$ cat src/rtl/ahb_apb_pkg.sv
// Shared encodings for the AHB-to-APB bridge: AHB transfer/response codes and FSM states.
package ahb_apb_pkg;

    // AHB HTRANS encodings
    localparam logic [1:0] HTRANS_IDLE   = 2'b00;
    localparam logic [1:0] HTRANS_BUSY   = 2'b01;
    localparam logic [1:0] HTRANS_NONSEQ = 2'b10;
    localparam logic [1:0] HTRANS_SEQ    = 2'b11;

    // AHB HRESP encodings
    localparam logic HRESP_OKAY  = 1'b0;
    localparam logic HRESP_ERROR = 1'b1;

    // Bridge FSM states
    typedef enum logic [2:0] {
        IDLE   = 3'd0,
        WLATCH = 3'd1,
        SETUP  = 3'd2,
        ACCESS = 3'd3,
        ERR1   = 3'd4,
        ERR2   = 3'd5
    } bridge_state_e;

    // NONSEQ and SEQ both carry a real transfer; IDLE and BUSY do not.
    function automatic logic is_active_trans(input logic [1:0] trans);
        return (trans == HTRANS_NONSEQ) || (trans == HTRANS_SEQ);
    endfunction

endpackage

$ cat src/rtl/apb_wait_timer.sv
// Counts APB wait cycles in ACCESS and flags the cycle in which the wait limit is hit.
module apb_wait_timer
    import ahb_apb_pkg::*;
#(
    parameter int unsigned TIMEOUT = 16
) (
    input  logic clk,
    input  logic rst,
    input  logic clear,
    input  logic count_en,
    output logic timeout
);

    localparam int unsigned CNT_W = (TIMEOUT < 2) ? 1 : $clog2(TIMEOUT + 1);
    // Count value seen during the TIMEOUT-th wait cycle.
    localparam logic [CNT_W-1:0] LIMIT = (TIMEOUT == 0) ? '0 : CNT_W'(TIMEOUT - 1);

    logic [CNT_W-1:0] count;

    // Wait counter: cleared on ACCESS entry, saturates so it never wraps when TIMEOUT is 0.
    always_ff @(posedge clk) begin
        if (rst || clear) begin
            count <= '0;
        end else if (count_en && (count != '1)) begin
            count <= count + 1'b1;
        end
    end

    // Fires when this wait cycle is the TIMEOUT-th one and pready is still low.
    assign timeout = (TIMEOUT != 0) && count_en && (count == LIMIT);

endmodule

$ cat src/rtl/ahb2apb_bridge.sv
// Single-outstanding AHB-lite to APB bridge with registered outputs and APB wait timeout.
module ahb2apb_bridge
    import ahb_apb_pkg::*;
#(
    parameter int unsigned ADDR_W  = 32,
    parameter int unsigned DATA_W  = 32,
    parameter int unsigned TIMEOUT = 16
) (
    input  logic              hclk,
    input  logic              hreset,
    input  logic              hsel,
    input  logic [ADDR_W-1:0] haddr,
    input  logic              hwrite,
    input  logic [1:0]        htrans,
    input  logic              hready,
    input  logic [DATA_W-1:0] hwdata,
    output logic              hreadyout,
    output logic              hresp,
    output logic [DATA_W-1:0] hrdata,
    output logic [ADDR_W-1:0] paddr,
    output logic              pwrite,
    output logic              psel,
    output logic              penable,
    output logic [DATA_W-1:0] pwdata,
    input  logic [DATA_W-1:0] prdata,
    input  logic              pready,
    input  logic              pslverr
);

    bridge_state_e state;
    logic          accept;
    logic          timer_clear;
    logic          timer_en;
    logic          timeout;

    // Transfers are only taken in IDLE; ERR1/ERR2 silently drop anything presented.
    assign accept      = (state == IDLE) && hsel && hready && is_active_trans(htrans);
    assign timer_clear = (state == SETUP);
    assign timer_en    = (state == ACCESS) && !pready;

    apb_wait_timer #(
        .TIMEOUT (TIMEOUT)
    ) u_wait_timer (
        .clk      (hclk),
        .rst      (hreset),
        .clear    (timer_clear),
        .count_en (timer_en),
        .timeout  (timeout)
    );

    // FSM and all bus outputs; outputs are set on the edge that enters the state they belong to.
    always_ff @(posedge hclk) begin
        if (hreset) begin
            state     <= IDLE;
            paddr     <= '0;
            pwrite    <= 1'b0;
            pwdata    <= '0;
            psel      <= 1'b0;
            penable   <= 1'b0;
            hrdata    <= '0;
            hreadyout <= 1'b1;
            hresp     <= HRESP_OKAY;
        end else begin
            unique case (state)
                IDLE: begin
                    if (accept) begin
                        paddr     <= haddr;
                        pwrite    <= hwrite;
                        hreadyout <= 1'b0;
                        if (hwrite) begin
                            // Write data arrives one cycle later, in the AHB data phase.
                            state <= WLATCH;
                        end else begin
                            state <= SETUP;
                            psel  <= 1'b1;
                        end
                    end
                end
                WLATCH: begin
                    pwdata <= hwdata;
                    psel   <= 1'b1;
                    state  <= SETUP;
                end
                SETUP: begin
                    penable <= 1'b1;
                    state   <= ACCESS;
                end
                ACCESS: begin
                    if (pready) begin
                        psel    <= 1'b0;
                        penable <= 1'b0;
                        if (pslverr) begin
                            state <= ERR1;
                            hresp <= HRESP_ERROR;
                        end else begin
                            state     <= IDLE;
                            hreadyout <= 1'b1;
                            if (!pwrite) begin
                                hrdata <= prdata;
                            end
                        end
                    end else if (timeout) begin
                        psel    <= 1'b0;
                        penable <= 1'b0;
                        state   <= ERR1;
                        hresp   <= HRESP_ERROR;
                    end
                end
                ERR1: begin
                    // Second cycle of the two-cycle AHB ERROR response.
                    hreadyout <= 1'b1;
                    state     <= ERR2;
                end
                ERR2: begin
                    hresp <= HRESP_OKAY;
                    state <= IDLE;
                end
                default: begin
                    state <= IDLE;
                end
            endcase
        end
    end

endmodule

$ cat config.mk
export PLATFORM = ihp-sg13g2
export DESIGN_NAME = ahb2apb_bridge
export DESIGN_NICKNAME = d
export VERILOG_FILES = /design/src/rtl/ahb_apb_pkg.sv /design/src/rtl/apb_wait_timer.sv /design/src/rtl/ahb2apb_bridge.sv
export SDC_FILE = /design/constraint.sdc
export NUM_CORES = 1
export LEC_CHECK = 0
export BUFFER_PORTS_ARGS = -buffer_cell sg13g2_buf_1
export CORE_UTILIZATION = 25
export DETAILED_ROUTE_END_ITERATION = 7
export SLEW_MARGIN = 20
export SYNTH_ARGS = -nofsm -noshare
export SYNTH_HDL_FRONTEND = slang
export SYNTH_SLANG_ARGS = --single-unit
$ cat constraint.sdc
create_clock -name hclk -period 1.17 [get_ports hclk]
set_clock_uncertainty 0.15 [all_clocks]
set_input_delay 0.0585 -clock hclk [delete_from_list [all_inputs] [get_ports hclk]]
set_output_delay 0.0585 -clock hclk [all_outputs]
set_load 0.01 [all_outputs]
==> flow_summary_export.csv, run 1 <==
group,metric,value,unit
pwr,clkPwrFrac,0.343,
floorplan,num_rows,49,
global_route,grt_pass1_vias,5182,
cells_and_area,final_cell_mix,"243 x buf_1, 168 x nand2_1, 109 x tiehi",
clock_tree,cts_tree,"done",
floorplan,io_pins,206,
cells_and_area,final_common_cell,"buf_1",
worst_setup_path,timing.rr.start,"state[0]",
cells_and_area,antennaDiodeCount,0,
placed_design,place.gp.congestion,0.573,
clock_tree,root_buffer,"buf_8",
timing,worstMarginPinSlew,0.220,ns
drt,first_pass_iters,4,
synthesis,synth_area_leaders,"dfrbpq_1 59%, nand2_1 14%, a21oi_1 7.8%",
timing,drv_fanout,1,
clock_tree,numClockSinks,109,
synthesis,synth_compound_area_frac,0.140,
worst_setup_path,rr_worst_depth,7,
placed_design,placed_cells,860,
synthesis,synth_top_area_share,0.594,
timing,finalSetupViolCount,0,
synthesis,yosysSeqAreaShare,0.594,
timing,fin_tns_setup,0,ns
job,max_cap_viol_count,0,
synthesis,avgSynthCellArea,17.7,um2
synthesis,synth_comb_area_leader,"simple AND/OR/NAND/NOR gates",
pwr,combPwrFrac,0.086,
pwr,netSwitchingFraction,0.161,
pwr,seqPwrFrac,0.571,
pwr,p_switching,1.48,mW
timing,final_hold_viol_count,0,
timing,max-slew-margin-rel,0.912,
cells_and_area,stdcell_area,14400,um2
floorplan,core-area,35000,um2
placed_design,hpwl,17800,um
drt,drc,0,
timing,setup_ws,0.0237,ns
pwr,p_leak,1400,nW
worst_hold_path,hold_path_depth,7,
global_route,grt_max_degree,17,
cells_and_area,drive_above_1_share,0.137,
placed_design,dpl_cell_area,11700,um2
drt,num_vias,4833,
pwr,peakVddDrop,15.5,mV
global_route,grt_pass1_wl,36800,um
drt,wl_per_cell,24.4,um
worst_setup_path,start_kind,"input pin",
timing,period_share,0.980,
clock_tree,insertion_delay,0.30,ns
synthesis,synth_simple_gate_area_frac,0.215,
global_route,overflow,0,
cells_and_area,stdcell_count,991,
floorplan,start_util,0.257,
synthesis,synth_cells,509,
synthesis,synth_flop_cell,"dfrbpq_1",
timing,grt_setup_unrepaired,"yes",
synthesis,synth.cell_area,8980,um2
synthesis,synthMuxAreaShare,0.00202,
pwr,p_per_area,635,nW/um2
pwr,internal_power,7.67,mW
floorplan,die_x,225,um
timing,final.min_clock_period,1.15,ns
worst_hold_path,min_from,"pslverr",
worst_setup_path,crit_type,"in2reg",
drt,drtAntennaViolNets,0,
worst_setup_path,required,1.20,ns
worst_setup_path,crit_path_end_kind,"register",
clock_tree,cts_htree_levels,4,
worst_hold_path,hp-class,"in2reg",
worst_setup_path,r2r_end,"pwdata[30]",
clock_tree,cts_max_path_buffers,2,
synthesis,ys_ff_latch,109,
worst_setup_path,arrival,1.18,ns
global_route,antenna_found_initial,0,
cells_and_area,nets,1095,
worst_setup_path,cp_max_fo,3,
clock_tree,cts_buffers,17,
cells_and_area,area_growth,60.3,%
synthesis,synthXorXnorAreaFrac,0,
floorplan,die_area,50400,um2
placed_design,post-place-ws,-0.0421,ns
placed_design,port_buffers,204,
clock_tree,path_clk_slew,0.03,ns
synthesis,yosys_warnings,1,
run_status,status,"finished, violations left",
run_status,violations,"fanout limit",
synthesis,yosysTopAreaCell,"dfrbpq_1",
floorplan,n_tap_cell,0,
drt,wl,24200,um
timing,finalMaxSlewViolations,0,
synthesis,yosysUniqueCellTypes,28,
floorplan,die_h,225,um
worst_setup_path,r2r_setup_slack,0.04,ns
worst_hold_path,min_to,"hrdata[13]",
global_route,grt_use_total,0.0643,
drt,viasPerCell,4.88,
drt,first_iter_violations,209,
timing,fmax,0.872,GHz
## stage by stage
stage	utilization	hold WS (ns)	power [mW]
final	0.411	0.103	9.15
after global placement	0.334	0.0749	5.80
after floorplan	-	0.00768	5.54
after global routing	0.411	0.111	9.46
after detailed placement	0.334	0.0768	5.80
after CTS	0.405	0.0166	9.20
## final cells by class
| cell class | count | area [um2] |
|---|---|---|
| Tie cell | 109 | 791 |
| Inverter | 6 | 32.7 |
| Clock buffer | 17 | 749 |
| Fill cell | 2128 | 20600 |
| Timing Repair Buffer | 390 | 4210 |
| Sequential cell | 109 | 5350 |
| Clock inverter | 3 | 16.3 |
| Multi-Input combinational cell | 357 | 3250 |
## critical path: stages
cell	delay (ns)
dlygate4sd3_1	0.34
buf_1	0.09
nand2b_2	0.09
buf_2	0.10
dlygate4sd3_1	0.38
o21ai_1	0.09
a21oi_1	0.04
## cell families after synthesis
family | count (synthesis)
buffers and inverters | 42
AND/OR/NAND/NOR | 237
flip-flops | 109
multiplexers | 1
AO/OA/AOI/OAI | 119
other | 1
## worst max-delay path by stage
| stage | startpoint | endpoint |
|---|---|---|
| floorplan | state[1] | hrdata[10] |
| global placement | state[0] | pwdata[24] |
| detailed placement | state[0] | pwdata[26] |
| CTS | state[2] | hrdata[14] |
| global route | state[2] | hrdata[29] |
| finish | pready | hresp |
## layer usage
layer / wire (um) / track usage
Metal3: 10700 / 0.100
Metal2: 12900 / 0.161
Metal4: 613 / 0.00225
Metal5: 0 / 0
## cell usage after synthesis, types with 2 or more instances
master and n:
a21o_1 3, nor3_1 6, nand2_1 169, buf_2 10, and3_1 2, dfrbpq_1 109, buf_1 19, nand2b_2 2
a21oi_1 77, nor2b_1 5, nand3b_1 2, nand2_2 30, a21oi_2 30, nand2b_1 3, and2_1 3, nor2_1 9
o21ai_1 7, buf_8 7, inv_1 6, nand3_1 2
## sequential cells by signal (all words and copies together), names as in the netlist
register	count
hresp	1
state	3
pwrite	1
hrdata	32
penable	1
pwdata	32
psel	1
hreadyout	1
u_wait_timer.count	5
paddr	32
## timing repair
item                                   in CTS  in global routing
cloned                                      0                  0
gates resized for setup                     7                 25
pin swaps                                   0                  9
endpoints found under the hold margin     102                  0
hold buffers                              103                  0
setup endpoints to repair                  39                 88
setup buffers                               0                  9
## power groups by stage
stage,combinational [mW],sequential [mW],clock (mW)
3_3_place_gp,0.531,5.27,0
2_1_floorplan,0.250,5.29,0
6_report,0.786,5.23,3.13
5_1_grt,0.865,5.23,3.36
4_1_cts,0.751,5.22,3.23
3_5_place_dp,0.532,5.27,0
(Power assumes the default switching activity.)
==> inputs of run 2 (changes only) <==
- CORE_ASPECT_RATIO: not set -> 1.75
- HOLD_SLACK_MARGIN: not set -> 0.08
==> run 2 against run 1 <==
- the run still ends with fanout limit unresolved
- final cell count up 0.30%
- sequential share of layout area about the same
- largest cell class unchanged
- final area about the same
- count of clock-buffer cells in the layout unchanged
- critical path type unchanged
- worst hold slack better by 0.040 ns
- flip-flop and latch count unchanged
- sequential power about the same
- setup slack better by 0.0076 ns
- routed wire length down 8.1%
- non-clock buffer count up 3
- first-iteration DRC count up 3.3%
==> flow_summary_export.csv, run 2 (synthesis gave the netlist of run 1 again) <==
group,metric,value,unit
drt,viasPerCell,4.79,
placed_design,placed_cells,865,
drt,dr_wl_metal4,830,um
pwr,seqPwrFrac,0.570,
cells_and_area,final_common_cell,"buf_1",
floorplan,start_util,0.256,
clock_tree,root_buffer,"buf_8",
placed_design,hpwl,17000,um
clock_tree,insertion_delay,0.30,ns
placed_design,port_buffers,204,
worst_setup_path,crit_path_end_kind,"register",
pwr,internal_power,7.67,mW
timing,drv_fanout,1,
run_status,violations,"fanout limit",
drt,drt-metal2-wl,12500,um
floorplan,num_rows,65,
placed_design,post-place-ws,-0.00862,ns
timing,whs,0.143,ns
pwr,p_per_area,637,nW/um2
cells_and_area,stdcell_count,994,
drt,drtAntennaViolNets,0,
job,max_cap_viol_count,0,
pwr,clkPwrFrac,0.345,
pwr,p_leak,1400,nW
worst_setup_path,cp_max_fo,7,
timing,finalSetupViolCount,0,
pwr,combPwrFrac,0.085,
drt,num_vias,4763,
cells_and_area,area_growth,60.3,%
drt,drc,0,
floorplan,n_tap_cell,0,
pwr,netSwitchingFraction,0.163,
placed_design,place.gp.congestion,0.521,
global_route,grt_use_total,0.0592,
cells_and_area,final_core_util,0.410,
run_status,status,"finished, violations left",
drt,routed-wl-metal3,8960,um
floorplan,die_x,178,um
cells_and_area,final_cell_mix,"243 x buf_1, 169 x nand2_1, 109 x tiehi",
clock_tree,cts_htree_levels,4,
floorplan,die_h,286,um
global_route,antenna_found_initial,0,
pwr,p_switching,1.50,mW
timing,period_share,0.973,
drt,first_iter_violations,216,
timing,final_hold_viol_count,0,
global_route,grt_pass1_wl,33900,um
timing,final.min_clock_period,1.14,ns
pwr,peakVddDrop,14.5,mV
drt,wl,22300,um
worst_setup_path,start_kind,"input pin",
cells_and_area,largest_registers,"hrdata (32), paddr (32), pwdata (32)",
worst_hold_path,hp-class,"reg2reg",
pwr,fin_total_pwr,9.17,mW
timing,fmax,0.878,GHz
floorplan,io_pins,206,
worst_setup_path,required,1.20,ns
floorplan,die_area,51000,um2
cells_and_area,antennaDiodeCount,0,
clock_tree,path_clk_slew,0.03,ns
global_route,overflow,0,
cells_and_area,nets,1098,
drt,wl_per_cell,22.4,um
global_route,grt_pass1_vias,5049,
cells_and_area,drive_above_1_share,0.138,
timing,setup_ws,0.0313,ns
drt,first_pass_iters,4,
clock_tree,cts_max_path_buffers,2,
worst_setup_path,crit_type,"in2reg",
clock_tree,cts_buffers,17,
global_route,grt_max_degree,17,
timing,max-slew-margin-rel,0.924,
clock_tree,cts_tree,"done",
timing,grt_setup_unrepaired,"yes",
floorplan,core-area,35100,um2
cells_and_area,fillCellCount,2129,
worst_setup_path,arrival,1.17,ns
timing,worstMarginPinSlew,0.190,ns
timing,finalMaxSlewViolations,0,
clock_tree,numClockSinks,109,
-- run 2: worst max-delay path: stages --
cell	delay, ns
dlygate4sd3_1	0.37
buf_1	0.07
nand2b_2	0.12
or4_1	0.21
buf_8	0.10
buf_2	0.11
nand2_1	0.06
a21oi_2	0.06
-- run 2: power by group through the flow --
stage,registers (mW),clock network [mW],logic [mW]
5_1_grt,5.23,3.41,0.859
3_3_place_gp,5.27,0,0.541
2_1_floorplan,5.29,0,0.250
3_5_place_dp,5.27,0,0.542
4_1_cts,5.22,3.28,0.759
6_report,5.22,3.17,0.779
-- run 2: final timing paths --
path | start | end | slack, ns | cells after the start
setup / recovery | pslverr | hrdata[7] | 0.03 | 8
hold / removal | pwdata[6] | pwdata[6] | 0.14 | 2
setup reg to reg | state[2] | hrdata[7] | 0.03 | 6
hold reg to reg | pwdata[6] | pwdata[6] | 0.14 | 2
-- run 2: final cells by class --
| type | count | area (um2) | share of cell area |
|---|---|---|---|
| inverter | 6 | 32.7 | 0.00227 |
| clock buffer | 17 | 749 | 0.0520 |
| multi-input combinational | 357 | 3240 | 0.225 |
| clock inverter | 3 | 16.3 | 0.00113 |
| timing repair buffer | 393 | 4230 | 0.294 |
| tie | 109 | 791 | 0.0549 |
| sequential | 109 | 5350 | 0.371 |
-- run 2: per-stage QoR --
| step | cell area [um2] | TNS [ns] |
|---|---|---|
| finish | 14400 | 0 |
| global route | 14400 | -1.75 |
| CTS | 14300 | -0.000993 |
| detailed placement | 11800 | -0.0315 |
| global placement | 11800 | -0.0556 |
| floorplan | 9770 | 0 |
-- run 2: what timing repair did --
action                                  in CTS  in global routing
hold endpoints to repair                   106                  1
pin swaps                                    3                 12
endpoints found under the setup margin      30                 80
setup buffers                                4                  2
resized for setup                            5                 13
hold buffers                               102                  1
-- run 2: metal layers --
layer,share of wire,global-route usage
Metal2,0.56,0.158
Metal3,0.40,0.0850
Metal4,0.037,0.000778
Metal5,0,0
==> inputs of run 3 (changes only) <==
- ABC_AREA: not set -> 1
- GPL_TIMING_DRIVEN: not set -> 0
==> run 3 against run 2 <==
- the run ends with fanout limit, setup timing unresolved
- critical endpoint is now hrdata[12]
- sequential power rose by 3.8%
- count of clock-buffer cells in the layout did not move
- largest power group unchanged
- sequential share of layout area decreased by 3.3 points
- register-to-register slack got worse by 0.20 ns
- final cell count grew 4.3%
- utilization is 5.7 points higher
- die area is 3.1% lower
- final area is 9.8% higher
==> flow_summary_export.csv, run 3 <==
group,metric,value,unit
run_status,status,"finished, violations left",
run_status,violations,"fanout limit, setup timing",
worst_setup_path,start_kind,"register",
timing,final_hold_viol_count,0,
floorplan,start_util,0.255,
drt,drt-metal2-wl,15300,um
global_route,grt_max_degree,17,
worst_setup_path,crit_type,"reg2reg",
timing,max-slew-margin-rel,0.919,
placed_design,port_buffers,204,
worst_setup_path,crit_path_end_kind,"register",
timing,worstMarginPinSlew,0.203,ns
clock_tree,cts_max_path_buffers,2,
floorplan,io_pins,206,
synthesis,synth_simple_gate_area_frac,0.0545,
synthesis,avgSynthCellArea,16.8,um2
timing,grt_setup_unrepaired,"yes",
clock_tree,path_clk_slew,0.03,ns
global_route,overflow,0,
global_route,grt_pass1_wl,37700,um
timing,drv_fanout,1,
job,max_cap_viol_count,0,
cells_and_area,antennaDiodeCount,0,
placed_design,hpwl,18700,um
synthesis,synth_compound_area_frac,0.214,
clock_tree,insertion_delay,0.30,ns
synthesis,synth_area_leaders,"dfrbpq_1 62%, a21oi_1 11%, o21ai_1 10%",
pwr,peakVddDrop,12.1,mV
timing,period_share,1.15,
clock_tree,cts_tree,"done",
cells_and_area,area_growth,82.7,%
global_route,grt_use_total,0.0696,
floorplan,n_tap_cell,0,
synthesis,yosysUniqueCellTypes,22,
worst_hold_path,min_from,"hreset",
drt,wl_per_cell,25.6,um
timing,setup_ws,-0.173,ns
pwr,p_per_area,638,nW/um2
timing,fmax,0.745,GHz
synthesis,synth_top_area_share,0.617,
worst_setup_path,worstSetupStartpoint,"state[2]",
clock_tree,cts_buffers,17,
synthesis,yosysTopAreaCell,"dfrbpq_1",
clock_tree,cts_htree_levels,4,
floorplan,die_h,281,um
synthesis,synthXorXnorAreaFrac,0,
worst_setup_path,r2r_setup_slack,-0.17,ns
drt,first_iter_violations,299,
floorplan,die_area,49400,um2
synthesis,synth_cells,515,
clock_tree,numClockSinks,109,
clock_tree,root_buffer,"buf_8",
placed_design,place.gp.congestion,0.536,
global_route,antenna_found_initial,0,
drt,first_pass_iters,4,
pwr,p_leak,1280,nW
timing,final.min_clock_period,1.34,ns
worst_setup_path,arrival,1.37,ns
floorplan,core-area,33900,um2
drt,num_vias,5149,
floorplan,die_x,176,um
drt,wl,26600,um
cells_and_area,final_core_util,0.466,
worst_hold_path,hp-class,"in2reg",
worst_setup_path,required,1.20,ns
synthesis,ys_ff_latch,109,
drt,drtAntennaViolNets,0,
worst_setup_path,timing.rr.start,"state[2]",
cells_and_area,largest_registers,"hrdata (32), paddr (32), pwdata (32)",
drt,viasPerCell,4.97,
timing,finalSetupViolCount,104,
synthesis,synth_flop_cell,"dfrbpq_1",
cells_and_area,nets,1141,
synthesis,yosysSeqAreaShare,0.617,
drt,highest_layer,"Metal4",
synthesis,yosys_warnings,1,
worst_setup_path,cp_max_fo,8,
synthesis,synth.cell_area,8660,um2
drt,dr_wl_metal4,832,um
timing,fin_tns_setup,-8.74,ns
floorplan,num_rows,64,
drt,drc,0,
cells_and_area,drive_above_1_share,0.145,
placed_design,post-place-ws,-0.726,ns
cells_and_area,final_common_cell,"buf_1",
global_route,grt_pass1_vias,5190,
synthesis,synthMuxAreaShare,0,
synthesis,synth_comb_area_leader,"compound AO/OA/AOI/OAI gates",
timing,finalMaxSlewViolations,0,
synthesis,netlist_top_cells_count,"109 x dfrbpq_1, 109 x inv_1, 104 x a21oi_1",
drt,routed-wl-metal3,10400,um
cells_and_area,final_cell_mix,"252 x buf_1, 109 x inv_1, 109 x tiehi",
[run 3: cell count changes in the layout (fill, tap and decap cells not counted), sizes merged, moves of 4 or more]
cell   change
nor2       +4
o21ai     +93
buf       +31
nand2    -179
inv      +106
nand3      +4
[run 3: timing repair]
item | 4_1_cts | 5_1_grt
hold buffers | 104 | 1
gates resized for setup | 132 | 87
pin swaps | 24 | 51
setup buffers | 41 | 27
endpoints found under the hold margin | 107 | 1
endpoints found under the setup margin | 109 | 109
[run 3: cell type report]
| cell class | count | area [um2] |
|---|---|---|
| Multi-Input combinational cell | 261 | 2590 |
| Fill cell | 1917 | 18100 |
| Sequential cell | 109 | 5350 |
| Clock buffer | 17 | 749 |
| Inverter | 112 | 631 |
| Clock inverter | 3 | 16.3 |
| Buffer | 28 | 729 |
| Timing Repair Buffer | 398 | 4960 |
| Tie cell | 109 | 791 |
[run 3: final timing paths]
| kind | to | depth (start not counted) |
|---|---|---|
| max | hrdata[12] | 11 |
| min | hrdata[13] | 6 |
| min reg2reg | hrdata[22] | 2 |
| max reg2reg | hrdata[12] | 11 |
[run 3: report_power, final]
part,switching [mW],total (mW),internal (mW)
registers,0.0713,5.42,5.35
clock network,1.13,3.19,2.06
logic,0.639,1.47,0.832
total,1.84,10.1,8.24
[run 3: per-stage QoR]
step	power, mW	std cells	hold slack (ns)	area [um2]
after floorplan	5.85	623	-0.0388	9440
after global placement	6.16	827	0.108	10900
after detailed placement	6.21	860	0.111	11200
after CTS	9.93	1020	-0.204	14900
after global routing	10.4	1037	0.109	15800
final	10.1	1037	0.101	15800
[run 3: worst max-delay path, stage by stage (launching register included)]
cell	delay [ns]
dfrbpq_2	0.20
buf_8	0.08
inv_8	0.02
nand3_1	0.11
inv_1	0.07
nand2_2	0.07
buf_8	0.10
buf_16	0.09
buf_16	0.08
buf_16	0.07
o21ai_1	0.12
a21oi_1	0.07
[run 3: logic make-up (layout without fill, tap and decap cells)]
family,count (synthesis),count (layout)
flip-flops,109,109
other,1,109
AO/OA/AOI/OAI,204,204
AND/OR/NAND/NOR,57,57
buffers and inverters,144,558
[run 3: per-layer routing]
metal,up-vias,track usage
Metal5,-,0
Metal4,0,0.00412
Metal3,111,0.0971
Metal2,2354,0.187
Metal1,2684,-
